### src/rtl/plab2_proc_muldiv_iterative_pkg.sv
// plab2_proc_muldiv_iterative_pkg: function codes, FSM states and default width for the muldiv unit
package plab2_proc_muldiv_iterative_pkg;

    localparam int P_NBITS = 32;

    typedef enum logic [2:0] {
        MULDIV_FN_MUL  = 3'd0,
        MULDIV_FN_DIV  = 3'd1,
        MULDIV_FN_DIVU = 3'd2,
        MULDIV_FN_REM  = 3'd3,
        MULDIV_FN_REMU = 3'd4
    } muldiv_fn_e;

    typedef enum logic [1:0] {
        IDLE = 2'd0,
        CALC = 2'd1,
        DONE = 2'd2
    } state_e;

endpackage

### src/rtl/plab2_proc_muldiv_iterative_if.sv
// plab2_proc_muldiv_iterative_if: val/rdy request and response bundle for the muldiv unit
interface plab2_proc_muldiv_iterative_if
    import plab2_proc_muldiv_iterative_pkg::*;
#(
    parameter int p_nbits = P_NBITS
);

    logic               req_val;
    logic               req_rdy;
    logic [2:0]         req_fn;
    logic [p_nbits-1:0] req_a;
    logic [p_nbits-1:0] req_b;
    logic               resp_val;
    logic               resp_rdy;
    logic [p_nbits-1:0] resp_data;

    modport master (
        output req_val, req_fn, req_a, req_b, resp_rdy,
        input  req_rdy, resp_val, resp_data
    );

    modport slave (
        input  req_val, req_fn, req_a, req_b, resp_rdy,
        output req_rdy, resp_val, resp_data
    );

endinterface

### src/rtl/plab2_proc_muldiv_ctrl.sv
// plab2_proc_muldiv_ctrl: IDLE/CALC/DONE sequencer and step counter; CALC ends with one result fix-up cycle
module plab2_proc_muldiv_ctrl
    import plab2_proc_muldiv_iterative_pkg::*;
#(
    parameter int p_nbits = P_NBITS
) (
    input  logic clk,
    input  logic reset,
    input  logic req_val,
    input  logic resp_rdy,
    output logic req_rdy,
    output logic resp_val,
    output logic load,
    output logic step,
    output logic fix
);

    localparam int CW = $clog2(p_nbits);

    state_e        state, next_state;
    logic [CW-1:0] cnt;
    logic          fix_q;

    assign req_rdy  = state == IDLE;
    assign resp_val = state == DONE;
    assign load     = req_rdy && req_val;
    assign step     = state == CALC && !fix_q;
    assign fix      = state == CALC && fix_q;

    // State register
    always_ff @(posedge clk or negedge reset) begin
        if (!reset) state <= IDLE;
        else        state <= next_state;
    end

    // Next-state logic
    always_comb begin
        next_state = state;
        case (state)
            IDLE:    next_state = req_val  ? CALC : IDLE;
            CALC:    next_state = fix_q    ? DONE : CALC;
            DONE:    next_state = resp_rdy ? IDLE : DONE;
            default: next_state = IDLE;
        endcase
    end

    // Step counter 0..p_nbits-1; flags the fix-up cycle after the final step
    always_ff @(posedge clk or negedge reset) begin
        if (!reset) begin
            cnt   <= '0;
            fix_q <= 1'b0;
        end else if (step) begin
            cnt   <= cnt + 1'b1;
            fix_q <= cnt == CW'(p_nbits - 1);
        end else if (fix) begin
            fix_q <= 1'b0;
        end
    end

endmodule

### src/rtl/plab2_proc_muldiv_iterative.sv
// plab2_proc_muldiv_iterative: iterative shift-add multiply / restoring divide; PLAB2_PROC_MULDIV_DIV_EN enables div/rem
module plab2_proc_muldiv_iterative
    import plab2_proc_muldiv_iterative_pkg::*;
#(
    parameter int p_nbits = P_NBITS
) (
    input logic                          clk,
    input logic                          reset,
    plab2_proc_muldiv_iterative_if.slave bus
);

    logic               load, step, fix;
    muldiv_fn_e         fn_q;
    logic [p_nbits-1:0] a_reg, b_reg, acc, result, resp_data_q;

    plab2_proc_muldiv_ctrl #(.p_nbits(p_nbits)) ctrl (
        .clk      (clk),
        .reset    (reset),
        .req_val  (bus.req_val),
        .resp_rdy (bus.resp_rdy),
        .req_rdy  (bus.req_rdy),
        .resp_val (bus.resp_val),
        .load     (load),
        .step     (step),
        .fix      (fix)
    );

    assign bus.resp_data = resp_data_q;

`ifdef PLAB2_PROC_MULDIV_DIV_EN
    logic             req_signed, neg_q, neg_r;
    logic [p_nbits:0] rem_sh, diff;
    assign req_signed = bus.req_fn == MULDIV_FN_DIV || bus.req_fn == MULDIV_FN_REM;
    assign rem_sh     = {acc, a_reg[p_nbits-1]};
    assign diff       = rem_sh - {1'b0, b_reg};
`endif

    // Latch operands on accept, then one shift-add (mul) or shift-subtract (div) step per cycle.
    // For division a_reg shifts dividend bits out and quotient bits in; acc is the partial remainder.
    always_ff @(posedge clk or negedge reset) begin
        if (!reset) begin
            fn_q  <= MULDIV_FN_MUL;
            a_reg <= '0;
            b_reg <= '0;
            acc   <= '0;
`ifdef PLAB2_PROC_MULDIV_DIV_EN
            neg_q <= 1'b0;
            neg_r <= 1'b0;
`endif
        end else if (load) begin
            fn_q  <= muldiv_fn_e'(bus.req_fn);
            acc   <= '0;
`ifdef PLAB2_PROC_MULDIV_DIV_EN
            a_reg <= (req_signed && bus.req_a[p_nbits-1]) ? -bus.req_a : bus.req_a;
            b_reg <= (req_signed && bus.req_b[p_nbits-1]) ? -bus.req_b : bus.req_b;
            neg_q <= bus.req_fn == MULDIV_FN_DIV && (bus.req_a[p_nbits-1] ^ bus.req_b[p_nbits-1])
                     && bus.req_b != '0;
            neg_r <= bus.req_fn == MULDIV_FN_REM && bus.req_a[p_nbits-1];
`else
            a_reg <= bus.req_a;
            b_reg <= bus.req_b;
`endif
        end else if (step) begin
            if (fn_q == MULDIV_FN_MUL) begin
                acc   <= acc + (b_reg[0] ? a_reg : '0);
                a_reg <= a_reg << 1;
                b_reg <= b_reg >> 1;
            end
`ifdef PLAB2_PROC_MULDIV_DIV_EN
            else begin
                acc   <= diff[p_nbits] ? rem_sh[p_nbits-1:0] : diff[p_nbits-1:0];
                a_reg <= {a_reg[p_nbits-2:0], ~diff[p_nbits]};
            end
`endif
        end
    end

    // Sign fix-up and function select; reserved codes yield zero
    always_comb begin
`ifdef PLAB2_PROC_MULDIV_DIV_EN
        result = fn_q == MULDIV_FN_MUL ? acc :
                 (fn_q == MULDIV_FN_DIV || fn_q == MULDIV_FN_DIVU) ? (neg_q ? -a_reg : a_reg) :
                 (fn_q == MULDIV_FN_REM || fn_q == MULDIV_FN_REMU) ? (neg_r ? -acc : acc) : '0;
`else
        result = fn_q == MULDIV_FN_MUL ? acc : '0;
`endif
    end

    // Response register, loaded in the fix-up cycle and held through DONE
    always_ff @(posedge clk or negedge reset) begin
        if (!reset)   resp_data_q <= '0;
        else if (fix) resp_data_q <= result;
    end

endmodule
### src/flat_wrapper.sv
// flat-port wrapper written by rule: the top's interface ports become plain ports
module plab2_proc_muldiv_iterative_flat import plab2_proc_muldiv_iterative_pkg::*;
#(
    parameter int p_nbits = P_NBITS
)
  (clk, reset, bus_req_val, bus_req_fn, bus_req_a, bus_req_b, bus_resp_rdy, bus_req_rdy, bus_resp_val, bus_resp_data);
  plab2_proc_muldiv_iterative_if #(.p_nbits(p_nbits)) bus_i ();
  input logic clk;
  input logic reset;
  input wire logic [$bits(bus_i.req_val)-1:0] bus_req_val;
  input wire logic [$bits(bus_i.req_fn)-1:0] bus_req_fn;
  input wire logic [$bits(bus_i.req_a)-1:0] bus_req_a;
  input wire logic [$bits(bus_i.req_b)-1:0] bus_req_b;
  input wire logic [$bits(bus_i.resp_rdy)-1:0] bus_resp_rdy;
  output wire logic [$bits(bus_i.req_rdy)-1:0] bus_req_rdy;
  output wire logic [$bits(bus_i.resp_val)-1:0] bus_resp_val;
  output wire logic [$bits(bus_i.resp_data)-1:0] bus_resp_data;
  assign bus_i.req_val = bus_req_val;
  assign bus_i.req_fn = bus_req_fn;
  assign bus_i.req_a = bus_req_a;
  assign bus_i.req_b = bus_req_b;
  assign bus_i.resp_rdy = bus_resp_rdy;
  assign bus_req_rdy = bus_i.req_rdy;
  assign bus_resp_val = bus_i.resp_val;
  assign bus_resp_data = bus_i.resp_data;
  plab2_proc_muldiv_iterative #(.p_nbits(p_nbits)) u_core (.clk(clk), .reset(reset), .bus(bus_i));
endmodule
### config.mk
export PLATFORM = ihp-sg13g2
export DESIGN_NAME = plab2_proc_muldiv_iterative_flat
export DESIGN_NICKNAME = d
export VERILOG_FILES = /design/src/rtl/plab2_proc_muldiv_iterative_pkg.sv /design/src/rtl/plab2_proc_muldiv_iterative_if.sv /design/src/rtl/plab2_proc_muldiv_ctrl.sv /design/src/rtl/plab2_proc_muldiv_iterative.sv /design/src/flat_wrapper.sv
export SDC_FILE = /design/constraint.sdc
export NUM_CORES = 1
export LEC_CHECK = 0
export BUFFER_PORTS_ARGS = -buffer_cell sg13g2_buf_2
export CAP_MARGIN = 20
export CORE_MARGIN = 20
export CORE_UTILIZATION = 35
export CTS_CLUSTER_SIZE = 6
export DETAILED_ROUTE_END_ITERATION = 6
export GPL_TIMING_DRIVEN = 0
export HOLD_SLACK_MARGIN = 0.1
export PLACE_DENSITY = 0.51
export SLEW_MARGIN = 15
export SYNTH_ARGS = -nofsm -noshare
export SYNTH_HDL_FRONTEND = slang
export SYNTH_SLANG_ARGS = --single-unit
export TNS_END_PERCENT = 50
### constraint.sdc
create_clock -name clk -period 2.85 [get_ports clk]
set_input_delay 0.57 -clock clk [delete_from_list [all_inputs] [get_ports clk]]
set_output_delay 0.57 -clock clk [all_outputs]
set_load 0.02 [all_outputs]
==> results of run 1 <==
==> layer usage <==
layer | vias up | wire length [microns] | share of wire (%)
Metal1 | 4327 | - | -
Metal5 | - | 39 | 0.095
Metal4 | 4 | 1100 | 2.7
Metal2 | 3878 | 20200 | 49
Metal3 | 193 | 19700 | 48
==> cells by family after synthesis <==
| logic type | after synthesis | synth area share (%) |
|---|---|---|
| buffers and inverters | 223 | 9.70 |
| multiplexers | 6 | 0.722 |
| AO/OA/AOI/OAI | 373 | 24.5 |
| XOR/XNOR | 42 | 4.05 |
| AND/OR/NAND/NOR | 285 | 15.9 |
| flip-flops | 139 | 45.2 |
==> worst max path at each step <==
stage	slack (ps)	cells after the start	from	endpoint
2_1_floorplan	590	16	u_core.acc[1]$_DFFE_PN0P_	u_core.acc[31]$_DFFE_PN0P_
3_3_place_gp	-80	14	u_core.b_reg[0]$_DFFE_PN0P_	u_core.acc[31]$_DFFE_PN0P_
3_5_place_dp	-770	20	u_core.b_reg[0]$_DFFE_PN0P_	u_core.acc[13]$_DFFE_PN0P_
4_1_cts	10	20	u_core.b_reg[0]$_DFFE_PN0P_	u_core.acc[27]$_DFFE_PN0P_
5_1_grt	-2	20	u_core.b_reg[0]$_DFFE_PN0P_	u_core.acc[29]$_DFFE_PN0P_
6_report	180	21	u_core.b_reg[0]$_DFFE_PN0P_	u_core.acc[27]$_DFFE_PN0P_
==> synth_stat cells, drive strengths merged, types with 10 or more instances <==
| cell type | number | share of area (%) |
|---|---|---|
| nor2 | 47 | 2.3 |
| buf | 108 | 5.6 |
| nor3 | 24 | 1.4 |
| nand2 | 109 | 5.2 |
| xnor2 | 26 | 2.5 |
| inv | 115 | 4.2 |
| a21oi | 56 | 3.4 |
| dfrbpq | 139 | 45 |
| a22oi | 111 | 8.0 |
| nand3 | 33 | 2.0 |
| a21o | 10 | 0.84 |
| and2 | 16 | 0.96 |
| xor2 | 16 | 1.5 |
| a221oi | 12 | 1.2 |
| o21ai | 184 | 11 |
| nor2b | 12 | 0.72 |
==> critical path: cells and delay by family (launching register included) <==
| family | cells | cell delay (ps) |
|---|---|---|
| compound gates | 7 | 900 |
| buf+inv | 12 | 1230 |
| flops | 1 | 200 |
| mux | 1 | 130 |
| simple gates | 1 | 90 |
==> layout by cell type, fill, tap and decap left out, types with 3 or more instances in the layout <==
| cell type | synthesis | final |
|---|---|---|
| dfrbpq_1 | 139 | 138 |
| or2_1 | 9 | 9 |
| nand3b_1 | 4 | 4 |
| nor2_1 | 46 | 46 |
| o21ai_1 | 184 | 184 |
| nor3_1 | 24 | 22 |
| a21oi_1 | 55 | 54 |
| xnor2_1 | 26 | 26 |
| and3_1 | 9 | 9 |
| nor4_1 | 6 | 5 |
| nand3_1 | 33 | 33 |
| buf_8 | 2 | 38 |
| a221oi_1 | 12 | 12 |
| nand2b_1 | 8 | 8 |
| buf_2 | 7 | 117 |
| or3_1 | 3 | 3 |
| mux2_1 | 6 | 6 |
| inv_1 | 115 | 126 |
| buf_16 | 0 | 16 |
| xor2_1 | 16 | 16 |
| nand2_1 | 109 | 108 |
| nor2b_1 | 12 | 12 |
| nand4_1 | 3 | 3 |
| and2_1 | 16 | 16 |
| buf_1 | 98 | 198 |
| a21o_1 | 10 | 10 |
| a22oi_1 | 111 | 111 |
| buf_4 | 1 | 6 |
==> power by group <==
group	switching (mW)	internal, mW
Combinational	2.13	1.16
Clock	0.756	1.68
Sequential	0.220	3.64
==> area by class of cell <==
| type | count | area, sq um | area share [%] |
|---|---|---|---|
| Timing Repair Buffer | 218 | 1860 | 10.0 |
| Buffer | 108 | 842 | 4.54 |
| Multi-Input combinational cell | 706 | 6840 | 36.9 |
| Inverter | 115 | 626 | 3.38 |
| Sequential cell | 139 | 6810 | 36.7 |
| Clock buffer | 49 | 1500 | 8.11 |
| Clock inverter | 11 | 59.9 | 0.323 |
==> what timing repair did <==
action	4_1_cts	5_1_grt
hold buffers	0	0
pin swaps	6	9
setup endpoints to repair	26	16
gates resized for setup	15	12
setup buffers	10	8
==> per-stage QoR <==
stage / instance area (sq um) / instances / hold WS (ps)
floorplan: 15100 / 1068 / 260
global placement: 16000 / 1172 / 273
detailed placement: 16700 / 1268 / 275
CTS: 18400 / 1338 / 285
global route: 18500 / 1346 / 296
finish: 18500 / 1346 / 283
==> impl_metrics.tcl, run 1 <==
set metrics [dict create \
    max_slew_margin_pct 87.8 \
    skew_ps 7.49 \
    routed_via_density 6.24 \
    wl_microns 41000 \
    p_leak_nw 1580 \
    fillers 2656 \
    fin_total_pwr_mw 9.58 \
    h-tree-depth 5 \
    tritoncts "done" \
    yosysSeqAreaShare_pct 45.2 \
    crit_path_end_kind "flip-flop" \
    ys_ff_latch 139 \
    metal2_usage_pct 20.3 \
    die_area_sq_um 61300 \
    vias 8402 \
    root_buffer "buf_8" \
    syn_to_final_growth_pct 23.0 \
    yosysWarnings 1 \
    hp-class "reg2reg" \
    wire_per_inst_microns 30.5 \
    slowest_stage "dfrbpq_2" \
    failed_checks "fanout limit" \
    cts_inserted_buffers 49 \
    yosysUniqueCellTypes 30 \
    grt_use_metal3_pct 15.4 \
    hp-start "u_core.ctrl.cnt[3]$_DFFE_PN0P_" \
    clkTransAtPathRegs_ps 30 \
    port_buffers 104 \
    nWellTaps 0 \
    drive_gt1_share_pct 13.7 \
    grt_pass1_wl_microns 61400 \
    grt_util_all_layers_pct 8.85 \
    ant_nets 0 \
    cts_buffer_depth 3 \
    r2r_slack_ps 180 \
    postLayoutCoreUtil_pct 43.8 \
    core-area_sq_um 42300 \
    setup_ws_ps 179 \
    nNetsFinal 1408 \
    fanout_violations 1 \
    overflow 0 \
    critPathMaxStageDelay_ps 200 \
    syn_inst 1068 \
    tns_ps 0 \
    hold_violations 0 \
    grt.busiest_layer "Metal2" \
    worst_hold_path.endpoint "u_core.ctrl.cnt[3]$_DFFE_PN0P_" \
    dp_hpwl_microns 31600 \
    drv_cap 0 \
    crit_path_max_fanout 8 \
    gp_congestion 0.529 \
    irDropWorstVdd_uv 12700 \
    reg2reg_depth 21 \
    place_ws_ps -774 \
    drc 0 \
    die_h_microns 248 \
    antenna_found_initial 0 \
    cts_sinks 139 \
    grt_max_degree 17 \
    r2r-end "u_core.acc[27]$_DFFE_PN0P_" \
    cp_common_cell "buf_2" \
    die_w_microns 248 \
    syn_avg_cell_area_sq_um 14.1 \
    start_kind "flip-flop" \
    final-max-slew-violation-count 0 \
    row_count 54 \
    power.density_nw_per_um2 517 \
    gr-usage-metal4_pct 0.149 \
    ys.flop_type "dfrbpq_1" \
    initial_core_util_pct 35.6 \
    path_class "reg2reg" \
    post-route-period-util_pct 93.7 \
    antenna-diode-count 0 \
    grt_pass1_vias 8496 \
    worstPathArrival_ps 2920 \
    path_cells "buf_2 > buf_8 > buf_2 > buf_4 > buf_2 > buf_8 > buf_4 > buf_8 > a221oi_1 > buf_2 > o21ai_1 > a221oi_1 > buf_2 > o21ai_1 > a22oi_1 > buf_1 > buf_1 > nand3b_1 > o21ai_1 > mux2_1 > o21ai_1" \
    setup_viol 0 \
    holdPathStages 1 \
    fmax_mhz 374 \
    tightest_slew_ps 305 \
    post-route-min-period_ps 2670 \
    boundaryPins 105 \
    drt-pass1-iter-count 5 \
    synth_nets 1139 \
    status "complete, but fails checks" \
    clk_latency_ps 380 \
    required_ps 3100 \
    r2r_start "u_core.b_reg[0]$_DFFE_PN0P_" \
    synth_area_sq_um 15100 \
    drtIter0Drc 379 \
]
No activity file was read; power rests on OpenSTA's default activity.
==> run 2, diff against run 1 <==
- PLACE_DENSITY: 0.51 -> 0.53
- clock period: 2.85 -> 2.4 ns (I/O delays scaled with it)
==> run 2 against run 1 <==
  * The flow finishes with violations (fanout limit, setup timing)
  * Sequential power is 19% higher
  * Routed wire length hardly changed
  * Power is 21% higher
  * Cell count is 2.3% higher
  * Via count is 1.7% higher
  * Sequential share of layout area is 0.85 points lower
  * Sequential cell count stayed put
  * Clock skew hardly changed
  * Combinational power is 25% higher
  * Utilization is 1.1 points higher
  * Count of clock-buffer cells in the layout stayed put
  * Die area stayed put
  * Largest power group unchanged
  * Highest routed layer unchanged
==> impl_metrics.tcl, run 2 (synthesized netlist as in run 1, its figures left out) <==
set metrics [dict create \
    failed_checks "fanout limit, setup timing" \
    final-max-slew-violation-count 0 \
    nNetsFinal 1439 \
    start_kind "flip-flop" \
    cts_buffer_depth 3 \
    skew_ps 7.54 \
    path_class "reg2reg" \
    dp_hpwl_microns 31200 \
    syn_to_final_growth_pct 26.1 \
    nWellTaps 0 \
    fin_total_pwr_mw 11.6 \
    tritoncts "done" \
    drive_gt1_share_pct 15.8 \
    tightest_slew_ps 307 \
    layout_common_cells "buf_1 (220), o21ai_1 (184), dfrbpq_1 (133), inv_1 (125), buf_2 (121)" \
    fmax_mhz 390 \
    setup_ws_ps -165 \
    r2r_start "u_core.b_reg[0]$_DFFE_PN0P_" \
    crit_path_start "u_core.b_reg[0]$_DFFE_PN0P_" \
    grt_pass1_vias 8565 \
    h-tree-depth 5 \
    path_cells "buf_8 > buf_16 > buf_8 > buf_16 > buf_8 > buf_8 > buf_8 > buf_8 > a221oi_1 > buf_2 > o21ai_1 > a221oi_1 > buf_2 > o21ai_1 > buf_1 > a22oi_1 > buf_4 > o21ai_1 > a21oi_2 > xor2_1 > nand2_1 > mux2_1" \
    r2r_slack_ps -160 \
    crit_path_end_kind "flip-flop" \
    routed-wl-metal3_microns 19400 \
    wl_microns 41100 \
    row_count 54 \
    port_buffers 104 \
    hp-class "in2reg" \
    clk_latency_ps 370 \
    drc 0 \
    status "complete, but fails checks" \
    p_leak_nw 1560 \
    cts_sinks 139 \
    initial_core_util_pct 35.6 \
    rsz0062_at_grt "true" \
    max_slew_margin_pct 87.7 \
    irDropWorstVdd_uv 14700 \
    grt_util_all_layers_pct 8.82 \
    grt_pass1_wl_microns 61500 \
    drt-pass1-iter-count 4 \
    crit_path_max_fanout 8 \
    power.density_nw_per_um2 609 \
    tns_ps -483 \
    drtIter0Drc 365 \
    metal2_length_microns 20200 \
    boundaryPins 105 \
    cp-endpoint "u_core.acc[31]$_DFFE_PN0P_" \
    cts-hold-fix-buffers 0 \
    die_w_microns 248 \
    drv_cap 0 \
    overflow 0 \
    gp_congestion 0.538 \
    stdcell_count 1377 \
    r2r-end "u_core.acc[31]$_DFFE_PN0P_" \
    setup_viol 6 \
    die_area_sq_um 61300 \
    antenna-diode-count 0 \
    clkTransAtPathRegs_ps 30 \
    grt_max_degree 17 \
    reg2reg_depth 22 \
    ant_nets 0 \
    cp_common_cell "buf_8" \
    placed_cells 1268 \
    hold_violations 0 \
    final_common_cell "buf_1" \
    wire_per_inst_microns 29.8 \
    fanout_violations 1 \
    die_h_microns 248 \
    core-area_sq_um 42300 \
    required_ps 2650 \
    vias 8543 \
    post-route-min-period_ps 2560 \
    root_buffer "buf_8" \
    routed_via_density 6.20 \
    critPathMaxStageDelay_ps 200 \
    cts_inserted_buffers 49 \
    post-route-period-util_pct 107 \
    wl_metal4_microns 1520 \
    antenna_found_initial 0 \
    worstPathArrival_ps 2810 \
    slowest_stage "dfrbpq_2" \
]
## run 2: where the power goes
part           switching [mW]  internal (mW)  total, mW
Clock                   0.884           1.99       2.87
Sequential              0.264           4.33       4.59
Combinational            2.58           1.53       4.11
## run 2: per-layer routing
metal	track usage [%]	share of wire, %	vias to the layer above
Metal5	0	0.061	-
Metal4	0.0854	3.7	6
Metal3	15.1	47	232
Metal2	20.6	49	3920
Metal1	-	-	4385
## run 2: final cells by class
type / count / area (sq um)
Buffer: 105 / 847
Clock buffer: 49 / 1500
Clock inverter: 11 / 59.9
Fill cell: 2642 / 23300
Inverter: 115 / 628
Multi-Input combinational cell: 706 / 6920
Sequential cell: 139 / 6820
Timing Repair Buffer: 252 / 2230
## run 2: worst max-delay path: cells and delay by family (launching register included)
family / cells / cell delay [ps]
buffers and inverters: 12 / 1120
xor gates and xnor gates: 1 / 120
and+or+nand+nor: 1 / 70
AOI/OAI and AO/OA: 7 / 780
muxes: 1 / 150
DFF: 1 / 200
## run 2: worst min-delay path by stage
stage | startpoint | end | slack (ps) | depth (start not counted)
5_1_grt | bus_req_b[31] | u_core.b_reg[31]$_DFFE_PN0P_ | 250 | 3
6_report | bus_req_a[1] | u_core.a_reg[1]$_DFFE_PN0P_ | 270 | 3
3_5_place_dp | u_core.ctrl.cnt[4]$_DFFE_PN0P_ | u_core.ctrl.cnt[4]$_DFFE_PN0P_ | 270 | 1
2_1_floorplan | u_core.ctrl.cnt[2]$_DFFE_PN0P_ | u_core.ctrl.cnt[2]$_DFFE_PN0P_ | 260 | 1
3_3_place_gp | u_core.ctrl.cnt[2]$_DFFE_PN0P_ | u_core.ctrl.cnt[2]$_DFFE_PN0P_ | 270 | 1
4_1_cts | bus_req_b[31] | u_core.b_reg[31]$_DFFE_PN0P_ | 250 | 3
## run 2: repair_timing
action,CTS,global route
pin swaps,36,28
gates resized for setup,48,23
setup buffers,51,16
endpoints found under the setup margin,28,17
## run 2: per-stage QoR
step	util, %	setup slack [ps]	hold slack [ps]	instance area [sq um]
CTS	44.7	-139	250	18900
finish	44.9	-165	274	19000
global placement	37.8	-485	272	16000
detailed placement	39.5	-1190	273	16700
global route	44.9	-333	250	19000
floorplan	-	138	260	15100
==> run 3, diff against run 2 <==
- RECOVER_POWER: default -> 100
==> run 3 against run 2 <==
  * Sequential power about the same
  * Largest cell class unchanged
  * Via count grew 0.13%
  * Sequential cell count unchanged
  * Register-to-register slack barely moved
  * Cell count did not move
  * Routed wire length about the same
  * Critical path depth decreased by 4
  * The flow still finishes with violations (fanout limit, setup timing)
  * Non-clock buffer count unchanged
  * Count of clock-buffer cells in the layout unchanged
  * Combinational power about the same
  * Power fell by 0.15%
  * Clock skew rose by 0.82 ps
  * Critical endpoint unchanged
==> impl_metrics.tcl, run 3 (synthesized netlist as in run 1, its figures left out) <==
set metrics [dict create \
    hold_slack_ps 273 \
    final_common_cell "buf_1" \
    regArea_sq_um 6820 \
    wl_metal4_microns 1610 \
    ant_nets 0 \
    skew_ps 8.36 \
    power.density_nw_per_um2 610 \
    clkTransAtPathRegs_ps 30 \
    tightest_slew_ps 323 \
    port_buffers 104 \
    drc 0 \
    h-tree-depth 5 \
    antenna_found_initial 0 \
    cp-endpoint "u_core.acc[31]$_DFFE_PN0P_" \
    setup_ws_ps -157 \
    metal2_length_microns 20100 \
    start_kind "flip-flop" \
    r2r_start "u_core.acc[9]$_DFFE_PN0P_" \
    path_class "reg2reg" \
    final-max-slew-violation-count 0 \
    status "complete, but fails checks" \
    irDropWorstVdd_uv 14700 \
    gp_congestion 0.538 \
    nNetsFinal 1439 \
    setup_viol 6 \
    topRoutingLayerUsed "Metal4" \
    reg2reg_depth 18 \
    antenna-diode-count 0 \
    clk_latency_ps 380 \
    boundaryPins 105 \
    worstPathArrival_ps 2810 \
    routed_via_density 6.21 \
    fanout_violations 1 \
    hold_violations 0 \
    fin_total_pwr_mw 11.6 \
    cts_inserted_buffers 49 \
    crit_path_max_fanout 8 \
    syn_to_final_growth_pct 25.7 \
    nWellTaps 0 \
    max_slew_margin_pct 87.1 \
    required_ps 2650 \
    wl_microns 41100 \
    die_w_microns 248 \
    drt-pass1-iter-count 5 \
    grt_util_all_layers_pct 8.82 \
    vias 8554 \
    r2r_slack_ps -160 \
    drv_cap 0 \
    core-area_sq_um 42300 \
    tritoncts "done" \
    multiInputGateArea_sq_um 6920 \
    post-route-period-util_pct 107 \
    fmax_mhz 391 \
    die_h_microns 248 \
    drtIter0Drc 352 \
    cts_buffer_depth 3 \
    p_leak_nw 1550 \
    post-route-min-period_ps 2560 \
    row_count 54 \
    postLayoutCoreUtil_pct 44.8 \
    grt_pass1_vias 8565 \
    crit_path_end_kind "flip-flop" \
    hp-class "in2reg" \
    wire_per_inst_microns 29.8 \
    grt_max_degree 17 \
    grt_pass1_wl_microns 61500 \
    rsz0062_at_grt "true" \
    crit_path_start "u_core.acc[9]$_DFFE_PN0P_" \
    root_buffer "buf_8" \
    cts_sinks 139 \
    initial_core_util_pct 35.6 \
    drive_gt1_share_pct 13.1 \
    overflow 0 \
    routed-wl-metal3_microns 19400 \
    r2r-end "u_core.acc[31]$_DFFE_PN0P_" \
    die_area_sq_um 61300 \
    layout_common_cells "buf_1 (256), o21ai_1 (184), dfrbpq_1 (133), inv_1 (125), a22oi_1 (111)" \
    failed_checks "fanout limit, setup timing" \
    dp_hpwl_microns 31200 \
    fillers 2657 \
]
run 3: cell types whose count changed in the layout (fill, tap and decap cells not counted):
cell,change
buf_1,+36
buf_2,-36
run 3: stage by stage:
step	cells	setup TNS (ps)	instance area (sq um)	setup slack (ps)
6_report	1377	-479	18900	-157
5_1_grt	1377	-1750	18900	-333
4_1_cts	1375	-234	18900	-139
3_5_place_dp	1268	-25470	16700	-1190
3_3_place_gp	1172	-21640	16000	-485
2_1_floorplan	1068	0	15100	138
run 3: routing by layer:
metal   vias to the layer above  track usage (%)
Metal4                        0           0.0854
Metal1                     4386                -
Metal5                        -                0
Metal3                      215             15.1
Metal2                     3953             20.6
run 3: critical path, stage by stage (launching register included):
cell	delay, ps
dfrbpq_1	230
buf_1	110
buf_1	180
xor2_1	140
a22oi_1	70
o21ai_1	110
nand3_1	150
o21ai_1	200
a221oi_1	140
buf_2	120
o21ai_1	170
buf_1	120
a22oi_1	70
buf_4	100
o21ai_1	110
a21oi_2	90
xor2_1	110
nand2_1	50
mux2_1	160
run 3: report_power, final:
group,total [mW],switching [mW],internal (mW)
Clock,2.88,0.886,1.99
Combinational,4.09,2.58,1.51
Sequential,4.59,0.263,4.33
run 3: repair_timing:
item / 4_1_cts / 5_1_grt
endpoints found under the setup margin: 28 / 17
setup buffers: 51 / 16
hold buffers: 0 / 0
resized for setup: 48 / 23
pin swaps: 36 / 28
run 3: area by class of cell:
class / instances / share of cell area, %
repair buffers: 252 / 11.4
multi-input cells: 706 / 36.5
clock buffers: 49 / 7.94
plain buffers: 105 / 4.46
flip-flops and latches: 139 / 36.0
inverters: 115 / 3.31
clock inverters: 11 / 0.316
run 3: how the worst min path moves through the flow:
stage                                         from                        endpoint  slack, ps  depth (start not counted)
floorplan           u_core.ctrl.cnt[2]$_DFFE_PN0P_  u_core.ctrl.cnt[2]$_DFFE_PN0P_        260                          1
global placement    u_core.ctrl.cnt[2]$_DFFE_PN0P_  u_core.ctrl.cnt[2]$_DFFE_PN0P_        270                          1
detailed placement  u_core.ctrl.cnt[4]$_DFFE_PN0P_  u_core.ctrl.cnt[4]$_DFFE_PN0P_        270                          1
CTS                                  bus_req_b[31]    u_core.b_reg[31]$_DFFE_PN0P_        250                          3
global route                         bus_req_b[31]    u_core.b_reg[31]$_DFFE_PN0P_        250                          3
finish                                bus_req_a[1]     u_core.a_reg[1]$_DFFE_PN0P_        270                          3
